`config.mk`:
```
export PLATFORM = ihp-sg13g2
export DESIGN_NAME = byte_mem_access_unit
export DESIGN_NICKNAME = d
export VERILOG_FILES = /design/src/rtl/lsu_pkg.sv /design/src/rtl/lsu_load_extend.sv /design/src/rtl/byte_mem_access_unit.sv
export SDC_FILE = /design/constraint.sdc
export NUM_CORES = 1
export LEC_CHECK = 0
export CAP_MARGIN = 40
export CORE_UTILIZATION = 35
export DETAILED_ROUTE_END_ITERATION = 6
export DONT_BUFFER_PORTS = 1
export HOLD_SLACK_MARGIN = 0.02
export PLACE_DENSITY = 0.47
export SYNTH_ARGS = -nofsm -noshare
export SYNTH_HDL_FRONTEND = slang
export SYNTH_SLANG_ARGS = --single-unit
```
`constraint.sdc`:
```
create_clock -name CLK -period 1.6 [get_ports CLK]
set_input_delay 0.16 -clock CLK [delete_from_list [all_inputs] [get_ports CLK]]
set_output_delay 0.16 -clock CLK [all_outputs]
set_load 0.02 [all_outputs]
```
`src/rtl/lsu_pkg.sv`:
```
// Shared types for the byte-sequential load/store unit: size codes, FSM states,
// latched request payload and the size-to-byte-count helper.
package lsu_pkg;

  typedef enum logic [1:0] {
    SIZE_B   = 2'b00,
    SIZE_H   = 2'b01,
    SIZE_W   = 2'b10,
    SIZE_RSV = 2'b11
  } lsu_size_e;

  typedef enum logic [1:0] {
    IDLE   = 2'd0,
    ACCESS = 2'd1,
    RESP   = 2'd2
  } lsu_state_e;

  // Request fields held for the duration of an access (address kept separately).
  typedef struct packed {
    logic        write;
    lsu_size_e   size;
    logic        is_unsigned;
    logic [31:0] wdata;
  } lsu_req_t;

  function automatic logic [2:0] size_to_bytes(input lsu_size_e size);
    case (size)
      SIZE_B:  return 3'd1;
      SIZE_H:  return 3'd2;
      SIZE_W:  return 3'd4;
      default: return 3'd0;
    endcase
  endfunction

endpackage

```
`src/rtl/lsu_load_extend.sv`:
```
// Sign/zero extension of the little-endian bytes assembled by a load.
module lsu_load_extend
  import lsu_pkg::*;
(
  input  logic [31:0] raw,
  input  lsu_size_e   size,
  input  logic        is_unsigned,
  output logic [31:0] ext_data_c
);

  logic ext_bit_c;

  always_comb begin
    ext_bit_c  = 1'b0;
    ext_data_c = '0;
    case (size)
      SIZE_B: begin
        ext_bit_c  = ~is_unsigned & raw[7];
        ext_data_c = {{24{ext_bit_c}}, raw[7:0]};
      end
      SIZE_H: begin
        ext_bit_c  = ~is_unsigned & raw[15];
        ext_data_c = {{16{ext_bit_c}}, raw[15:0]};
      end
      SIZE_W:  ext_data_c = raw;
      default: ext_data_c = '0;
    endcase
  end

endmodule

```
`src/rtl/byte_mem_access_unit.sv`:
```
// Byte-wide RAM load/store sequencer: one byte per cycle, little-endian, single-cycle response.
// Build option LSU_ALIGN_CHECK_EN rejects misaligned halfword/word requests.
module byte_mem_access_unit
  import lsu_pkg::*;
#(
  parameter int unsigned ADDR_W    = 7,
  parameter int unsigned MEM_BYTES = 80
) (
  input  logic              CLK,
  input  logic              RST_N,
  input  logic              Req_Valid,
  output logic              Req_Ready,
  input  logic              Req_Write,
  input  logic [1:0]        Req_Size,
  input  logic              Req_Unsigned,
  input  logic [ADDR_W-1:0] Req_Address,
  input  logic [31:0]       Req_Wdata,
  output logic              Rsp_Valid,
  output logic [31:0]       Rsp_Data,
  output logic              Rsp_Error,
  output logic [ADDR_W-1:0] Mem_Address,
  output logic              Mem_Write,
  output logic [7:0]        Mem_Wdata,
  input  logic [7:0]        Mem_Rdata
);

  localparam int unsigned CHK_W = ADDR_W + 1;

  lsu_state_e        state;
  lsu_req_t          req_q;
  logic [ADDR_W-1:0] base_q;
  logic [1:0]        k_q;
  logic [31:0]       raw_q;

  lsu_size_e         req_size_c;
  logic [2:0]        req_n_c;
  logic [CHK_W-1:0]  req_end_c;
  logic              req_err_c;
  logic [2:0]        n_q_c;
  logic              last_c;
  logic [1:0]        k_inc_c;
  logic [31:0]       raw_nxt_c;
  logic [31:0]       ext_c;

  // Request decode and rejection; end address computed one bit wider so it cannot wrap.
  always_comb begin
    req_size_c = lsu_size_e'(Req_Size);
    req_n_c    = size_to_bytes(req_size_c);
    req_end_c  = CHK_W'(Req_Address) + CHK_W'(req_n_c);
    req_err_c  = (req_size_c == SIZE_RSV) || (req_end_c > CHK_W'(MEM_BYTES));
`ifdef LSU_ALIGN_CHECK_EN
    if ((req_size_c == SIZE_H && Req_Address[0]) ||
        (req_size_c == SIZE_W && Req_Address[1:0] != 2'b00)) begin
      req_err_c = 1'b1;
    end
`endif
  end

  // Byte counter bookkeeping and load assembly including the byte arriving this cycle.
  always_comb begin
    n_q_c     = size_to_bytes(req_q.size);
    last_c    = (3'(k_q) == (n_q_c - 3'd1));
    k_inc_c   = k_q + 2'd1;
    raw_nxt_c = raw_q;
    raw_nxt_c[{k_q, 3'b000} +: 8] = Mem_Rdata;
  end

  lsu_load_extend u_extend (
    .raw         (raw_nxt_c),
    .size        (req_q.size),
    .is_unsigned (req_q.is_unsigned),
    .ext_data_c  (ext_c)
  );

  always_ff @(posedge CLK or negedge RST_N) begin
    if (!RST_N) begin
      state       <= IDLE;
      req_q       <= '0;
      base_q      <= '0;
      k_q         <= '0;
      raw_q       <= '0;
      Req_Ready   <= 1'b1;
      Rsp_Valid   <= 1'b0;
      Rsp_Data    <= '0;
      Rsp_Error   <= 1'b0;
      Mem_Address <= '0;
      Mem_Write   <= 1'b0;
      Mem_Wdata   <= '0;
    end else begin
      Rsp_Valid <= 1'b0;
      Rsp_Data  <= '0;
      Rsp_Error <= 1'b0;
      Mem_Write <= 1'b0;
      case (state)
        IDLE: begin
          if (Req_Valid) begin
            req_q.write       <= Req_Write;
            req_q.size        <= req_size_c;
            req_q.is_unsigned <= Req_Unsigned;
            req_q.wdata       <= Req_Wdata;
            base_q            <= Req_Address;
            k_q               <= '0;
            raw_q             <= '0;
            Req_Ready         <= 1'b0;
            if (req_err_c) begin
              state     <= RESP;
              Rsp_Valid <= 1'b1;
              Rsp_Error <= 1'b1;
            end else begin
              state       <= ACCESS;
              Mem_Address <= Req_Address;
              Mem_Write   <= Req_Write;
              Mem_Wdata   <= Req_Wdata[7:0];
            end
          end
        end
        ACCESS: begin
          raw_q <= raw_nxt_c;
          if (last_c) begin
            state     <= RESP;
            Rsp_Valid <= 1'b1;
            Rsp_Data  <= req_q.write ? 32'd0 : ext_c;
          end else begin
            k_q         <= k_inc_c;
            Mem_Address <= base_q + ADDR_W'(k_inc_c);
            Mem_Write   <= req_q.write;
            Mem_Wdata   <= req_q.wdata[{k_inc_c, 3'b000} +: 8];
          end
        end
        RESP: begin
          state     <= IDLE;
          Req_Ready <= 1'b1;
        end
        default: begin
          state     <= IDLE;
          Req_Ready <= 1'b1;
        end
      endcase
    end
  end

endmodule

```
==> results of run 1 <==
worst reg2reg max path: stages (launching register included):
cell      delay, ps
dfrbpq_1        210
buf_1           270
buf_1           310
mux4_1          300
mux2_1          130
mux2_1          110
per-stage QoR:
stage,hold slack (ps),instances
detailed placement,264,539
finish,-60.7,658
global route,30.5,658
CTS,22.4,645
global placement,262,539
floorplan,256,545
power breakdown:
group	internal [mW]	switching [mW]	total [mW]
registers	5.90	0.643	6.55
clock network	2.96	1.19	4.15
logic	1.54	1.39	2.92
final timing paths:
| path | slack, ps | from | cells past startpoint | endpoint |
|---|---|---|---|---|
| min reg2reg | 290 | raw_q[0]$_DFFE_PN0P_ | 2 | raw_q[0]$_DFFE_PN0P_ |
| min in group CLK | 40 | Mem_Rdata[2] | 3 | Rsp_Data[10]$_DFF_PN0_ |
| max reg2reg | 150 | k_q[0]$_DFFE_PN0P_ | 5 | Mem_Wdata[1]$_DFFE_PN0P_ |
| max in group asynchronous | 570 | RST_N | 4 | req_q[30]$_DFFE_PN0P_ |
| max | 150 | k_q[0]$_DFFE_PN0P_ | 5 | Mem_Wdata[1]$_DFFE_PN0P_ |
| min | -60 | RST_N | 0 | req_q[6]$_DFFE_PN0P_ |
Yosys cell counts, drive strengths merged, types with 2 or more instances:
cell / instances / share of area (%)
nor2b: 5 / 0.41
a21oi: 38 / 3.2
buf: 50 / 4.6
nand2b: 6 / 0.49
nor2: 14 / 0.92
inv: 26 / 1.3
and2: 8 / 0.67
a221oi: 2 / 0.26
dfrbpq: 130 / 57
mux2: 85 / 14
or2: 7 / 0.57
or4: 4 / 0.52
a21o: 5 / 0.57
xnor2: 2 / 0.26
nand2: 72 / 4.7
nand3: 9 / 0.74
mux4: 8 / 2.8
a22oi: 33 / 3.2
o21ai: 37 / 3.0
what timing repair did:
item	in CTS	in global routing
gates resized for setup	0	2
hold buffers	55	8
setup endpoints to repair	0	31
endpoints found under the hold margin	113	22
kinds of logic (layout without fill, tap and decap cells):
group	after synthesis	after routing	share of synthesized area (%)
mux	93	93	16.7
xor+xnor	3	3	0.393
compound gates	115	115	10.3
flops	130	130	57.5
simple gates	128	128	9.32
buf+inv	76	189	5.86
flip-flops by register name (all words and copies together) (netlist names):
register	cells
Mem_Wdata	8
k_q	2
Mem_Address	7
Mem_Write	1
raw_q	32
Req_Ready	1
Rsp_Data	32
Rsp_Valid	1
Rsp_Error	1
req_q	36
base_q	7
state	2
area by class of cell:
| class | instances | area (µm²) | area share [%] |
|---|---|---|---|
| flip-flops and latches | 130 | 6370 | 47.1 |
| multi-input cells | 339 | 4070 | 30.1 |
| clock buffers | 49 | 1500 | 11.1 |
| repair buffers | 112 | 1420 | 10.5 |
| inverters | 26 | 142 | 1.05 |
| clock inverters | 2 | 10.9 | 0.0805 |
routing by layer:
layer | share of wire, % | wire length [µm] | track usage, %
Metal3 | 47 | 10900 | 11.6
Metal4 | 0.89 | 208 | 0
Metal5 | 0 | 0 | 0
Metal2 | 52 | 12300 | 16.5
==> flow_summary.ini, run 1 <==
[outcome]
status = finished, violations left
violations = negative hold slack, max-fanout violations

[layout]
n_antenna_cell = 0
drive_gt1_share_pct = 9.57
fillers = 1807
fin_nets = 712
syn2layout_area_growth_pct = 22.0
final_common_cell = dfrbpq_1
fin_area_mm2 = 0.0135
postLayoutCoreUtil_pct = 43.8
layout_common_cells = 130 x dfrbpq_1, 85 x mux2_1, 72 x nand2_1, 63 x dlygate4sd3_1, 38 x buf_1

[floorplanning]
die_w_um = 213
nWellTaps = 0
die-area_mm2 = 0.0453
initial_core_util_pct = 35.9
rows = 46
core_mm2 = 0.0309
die_y_um = 213
io_pins = 105

[power_and_ir_drop]
power_mw = 13.6
power.leakage_nw = 1190
p_per_area_mw_per_mm2 = 1010
ir_drop_uv = 7630

[clocking]
clock_sinks = 130
postCtsSetupBuffers = 0
clk_pin_slew_worst_paths_ps = 20
cts_max_path_buffers = 3
cts-root-buf = buf_8
clock_latency_ps = 380
cts_tree = built
cts_made_buffers = 49
h-tree-depth = 5

[detailed_routing]
vias = 4284
drtIter0Drc = 265
drc = 0
route.detailed.wl_per_inst_um = 35.6
ant_nets = 0
first_pass_iters = 4
routed_wl_mm = 23.4
routed_via_density = 6.51

[critical_path]
startpoint_type = register
critPathBufInv = 2
crit_fanout = 8
crit_family = buffers and inverters
path_cells = buf_1, buf_1, mux4_1, mux2_1, mux2_1
cp.arrival_ps = 1690
timing_worst_setup_path_type = reg2reg
cp.required_ps = 1840
slowest_stage = buf_1
crit_path_end_kind = register
slowest_delay_ps = 310

[synthesis]
syn_nets = 599
ys.flop_type = dfrbpq_1
synth_area_mm2 = 0.0111
synthDistinctLibCells = 29
syn_inst = 545
ys_warn_count = 1
postSynthAreaPerCell_um2 = 20.3
ys_ff_latch = 130
seq_area_frac_synth_pct = 57.5

[place]
post_dp_cell_area_mm2 = 0.0109
gp_congestion = 0.514
portBuffers = 0
hpwlAfterDp_mm = 15.3
dpl_worst_slack_ps = 86.4

[global_routing]
overflow = 0
grt_pass1_wl_mm = 34.9
grt_max_degree = 102
grt_pass1_vias = 4679
track_usage_pct = 6.90
grt_antenna_before_repair = 0

[timing]
drv_fanout = 2
timing.fmax_ghz = 0.689
finalClockSkew_ps = 18.9
report.final.slew_viol_count = 0
setup_ws_ps = 150
rsz0062_at_grt = no
min_period_over_period_pct = 90.6
hold_ws_ps = -60.7
final-hold-violation-count = 73
relSlewSlack_pct = 82.6
finalSetupViolations = 0
fin_setup_tns_ps = 0
min_period_ps = 1450
worst_pin_slew_ps = 437

[flow_run]
drv_cap = 0

[min_path]
hold_class = in2async
No activity file was read; power rests on OpenSTA's default activity.
==> inputs of run 2 (changes only) <==
- CORE_ASPECT_RATIO: unset -> 1.1
- RECOVER_POWER: unset -> 100
==> run 2 against run 1 <==
Against the previous run:
- the run still ends with negative hold slack, max-fanout violations unresolved
- clock skew shrank 7.5 ps
- non-clock buffer count is 5 lower
- first-iteration DRC count fell by 45%
- flip-flop and latch count unchanged
- sequential power hardly changed
- utilization is 0.070 points lower
- die area is essentially flat
- clock-buffer cell count unchanged
- final area is 0.89% lower
- global-route usage down 0.23 points
- worst hold slack got worse by 19 ps
- wire length fell by 6.0%
- critical endpoint is now Mem_Address[3]$_DFFE_PN0P_
- largest power group unchanged
==> flow_summary.ini, run 2 (synthesis results as in run 1) <==
[outcome]
status = finished, violations left
violations = negative hold slack, max-fanout violations

[floorplanning]
die_w_um = 205
initial_core_util_pct = 36.1
die_y_um = 222
die-area_mm2 = 0.0453
io_pins = 105
nWellTaps = 0
core_mm2 = 0.0307
rows = 48

[timing]
rsz0062_at_grt = no
finalClockSkew_ps = 11.4
fin_setup_tns_ps = 0
relSlewSlack_pct = 83.0
min_period_ps = 1420
worst_pin_slew_ps = 425
finalSetupViolations = 0
min_period_over_period_pct = 88.7
final-hold-violation-count = 122
drv_fanout = 1
hold_ws_ps = -79.9
timing.fmax_ghz = 0.705
report.final.slew_viol_count = 0

[global_routing]
grt_pass1_vias = 4651
grt_antenna_before_repair = 0
grt_max_degree = 124
grt_pass1_wl_mm = 33.7
overflow = 0
track_usage_pct = 6.67

[flow_run]
drv_cap = 0

[critical_path]
crit_fanout = 6
reg2regPathDepth = 8
r2r_setup_slack_ps = 180
cp.arrival_ps = 1660
timing_worst_setup_path_type = reg2reg
reg2reg_to = Mem_Address[3]$_DFFE_PN0P_
startpoint_type = register
crit_path_end_kind = register
cp.required_ps = 1840
reg2reg_from = k_q[0]$_DFFE_PN0P_

[place]
portBuffers = 0
gp_congestion = 0.536
post_dp_cell_area_mm2 = 0.0110
hpwlAfterDp_mm = 14.9

[detailed_routing]
drtIter0Drc = 147
vias = 4220
first_pass_iters = 4
route.detailed.wl_per_inst_um = 33.7
drc = 0
metal4_length_um = 287
routed_wl_mm = 22.0
routed_via_density = 6.46
ant_nets = 0
dr_wl_metal3_mm = 9.98
wl_metal2_mm = 11.8

[layout]
largest_register = req_q
fin_area_mm2 = 0.0134
fillers = 1761
syn2layout_area_growth_pct = 20.9
layout_common_cells = 130 x dfrbpq_1, 85 x mux2_1, 71 x nand2_1, 54 x dlygate4sd3_1, 47 x buf_1
fin_nets = 707
reg.largest.list = req_q x36, Rsp_Data x32, raw_q x32
largest_reg_flops = 36
n_antenna_cell = 0
drive_gt1_share_pct = 8.73
final_common_cell = dfrbpq_1

[min_path]
hold_class = in2async

[power_and_ir_drop]
power.leakage_nw = 1180
ir_drop_uv = 9530
p_per_area_mw_per_mm2 = 1020

[clocking]
cts_max_path_buffers = 3
clock_sinks = 130
clk_pin_slew_worst_paths_ps = 30
clock_latency_ps = 370
cts_tree = built
cts_made_buffers = 49
h-tree-depth = 5
cts-root-buf = buf_8
==> run 2: cell types whose count changed in the layout (fill, tap and decap cells not counted) <==
cell / delta
nand2_1: -1
nand2_2: +1
nand2b_1: +1
buf_1: +9
nand2b_2: -1
a21oi_2: -1
buf_2: -6
dlygate4sd3_1: -9
a21oi_1: +1
buf_8: +1
==> run 2: critical path, stage by stage, from the launching register on <==
cell	delay [ps]
dfrbpq_1	180
buf_1	120
nor4_1	150
a221oi_1	60
buf_2	110
a21oi_1	90
a21o_1	210
buf_1	190
mux2_1	190
==> run 2: layer usage <==
| layer | vias to the layer above | track usage [%] | part of all wire [%] |
|---|---|---|---|
| Metal1 | 2217 | - | - |
| Metal2 | 1973 | 16.7 | 53 |
| Metal3 | 30 | 10.7 | 45 |
| Metal4 | 0 | 0 | 1.3 |
| Metal5 | - | 0 | 0 |
==> run 2: how the worst max path moves through the flow <==
stage | start | to | slack [ps] | cells after the start
6_report | k_q[0]$_DFFE_PN0P_ | Mem_Address[3]$_DFFE_PN0P_ | 180 | 8
5_1_grt | req_q[33]$_DFFE_PN0P_ | Rsp_Data[19]$_DFF_PN0_ | 30 | 9
4_1_cts | k_q[1]$_DFFE_PN0P_ | raw_q[30]$_DFFE_PN0P_ | 110 | 6
3_5_place_dp | k_q[1]$_DFFE_PN0P_ | raw_q[24]$_DFFE_PN0P_ | 110 | 6
3_3_place_gp | k_q[1]$_DFFE_PN0P_ | raw_q[30]$_DFFE_PN0P_ | 160 | 6
2_1_floorplan | k_q[1]$_DFFE_PN0P_ | Mem_Address[0]$_DFFE_PN0P_ | 260 | 9
==> run 2: power by group <==
part	total [mW]	switching, mW	internal, mW
sequential	6.52	0.622	5.90
clock	4.17	1.20	2.96
combinational	2.94	1.39	1.55
total	13.6	3.21	10.4
==> run 2: cell type report <==
cell class                 count  area, µm²  share of cell area [%]
clock inverter                 2       10.9                  0.0813
sequential                   130       6370                    47.5
clock buffer                  49       1500                    11.2
multi-input combinational    339       4060                    30.3
inverter                      26        142                    1.06
timing repair buffer         107       1310                    9.79
==> run 2: repair_timing <==
item	CTS	global route
resized for setup	0	2
setup buffers	0	2
setup endpoints to repair	0	17
hold buffers	54	0
hold endpoints to repair	120	0
==> run 2: stage by stage <==
stage               instances  hold slack, ps  power [mW]  setup WS (ps)  util [%]
floorplan                 545             256        8.81            259         -
global placement          545             263        9.37            158      35.9
detailed placement        546             265        9.42            115      35.9
CTS                       651            20.2        13.7            111      43.7
global route              653            35.9        14.3           31.8      43.7
finish                    653           -79.9        13.6            181      43.7
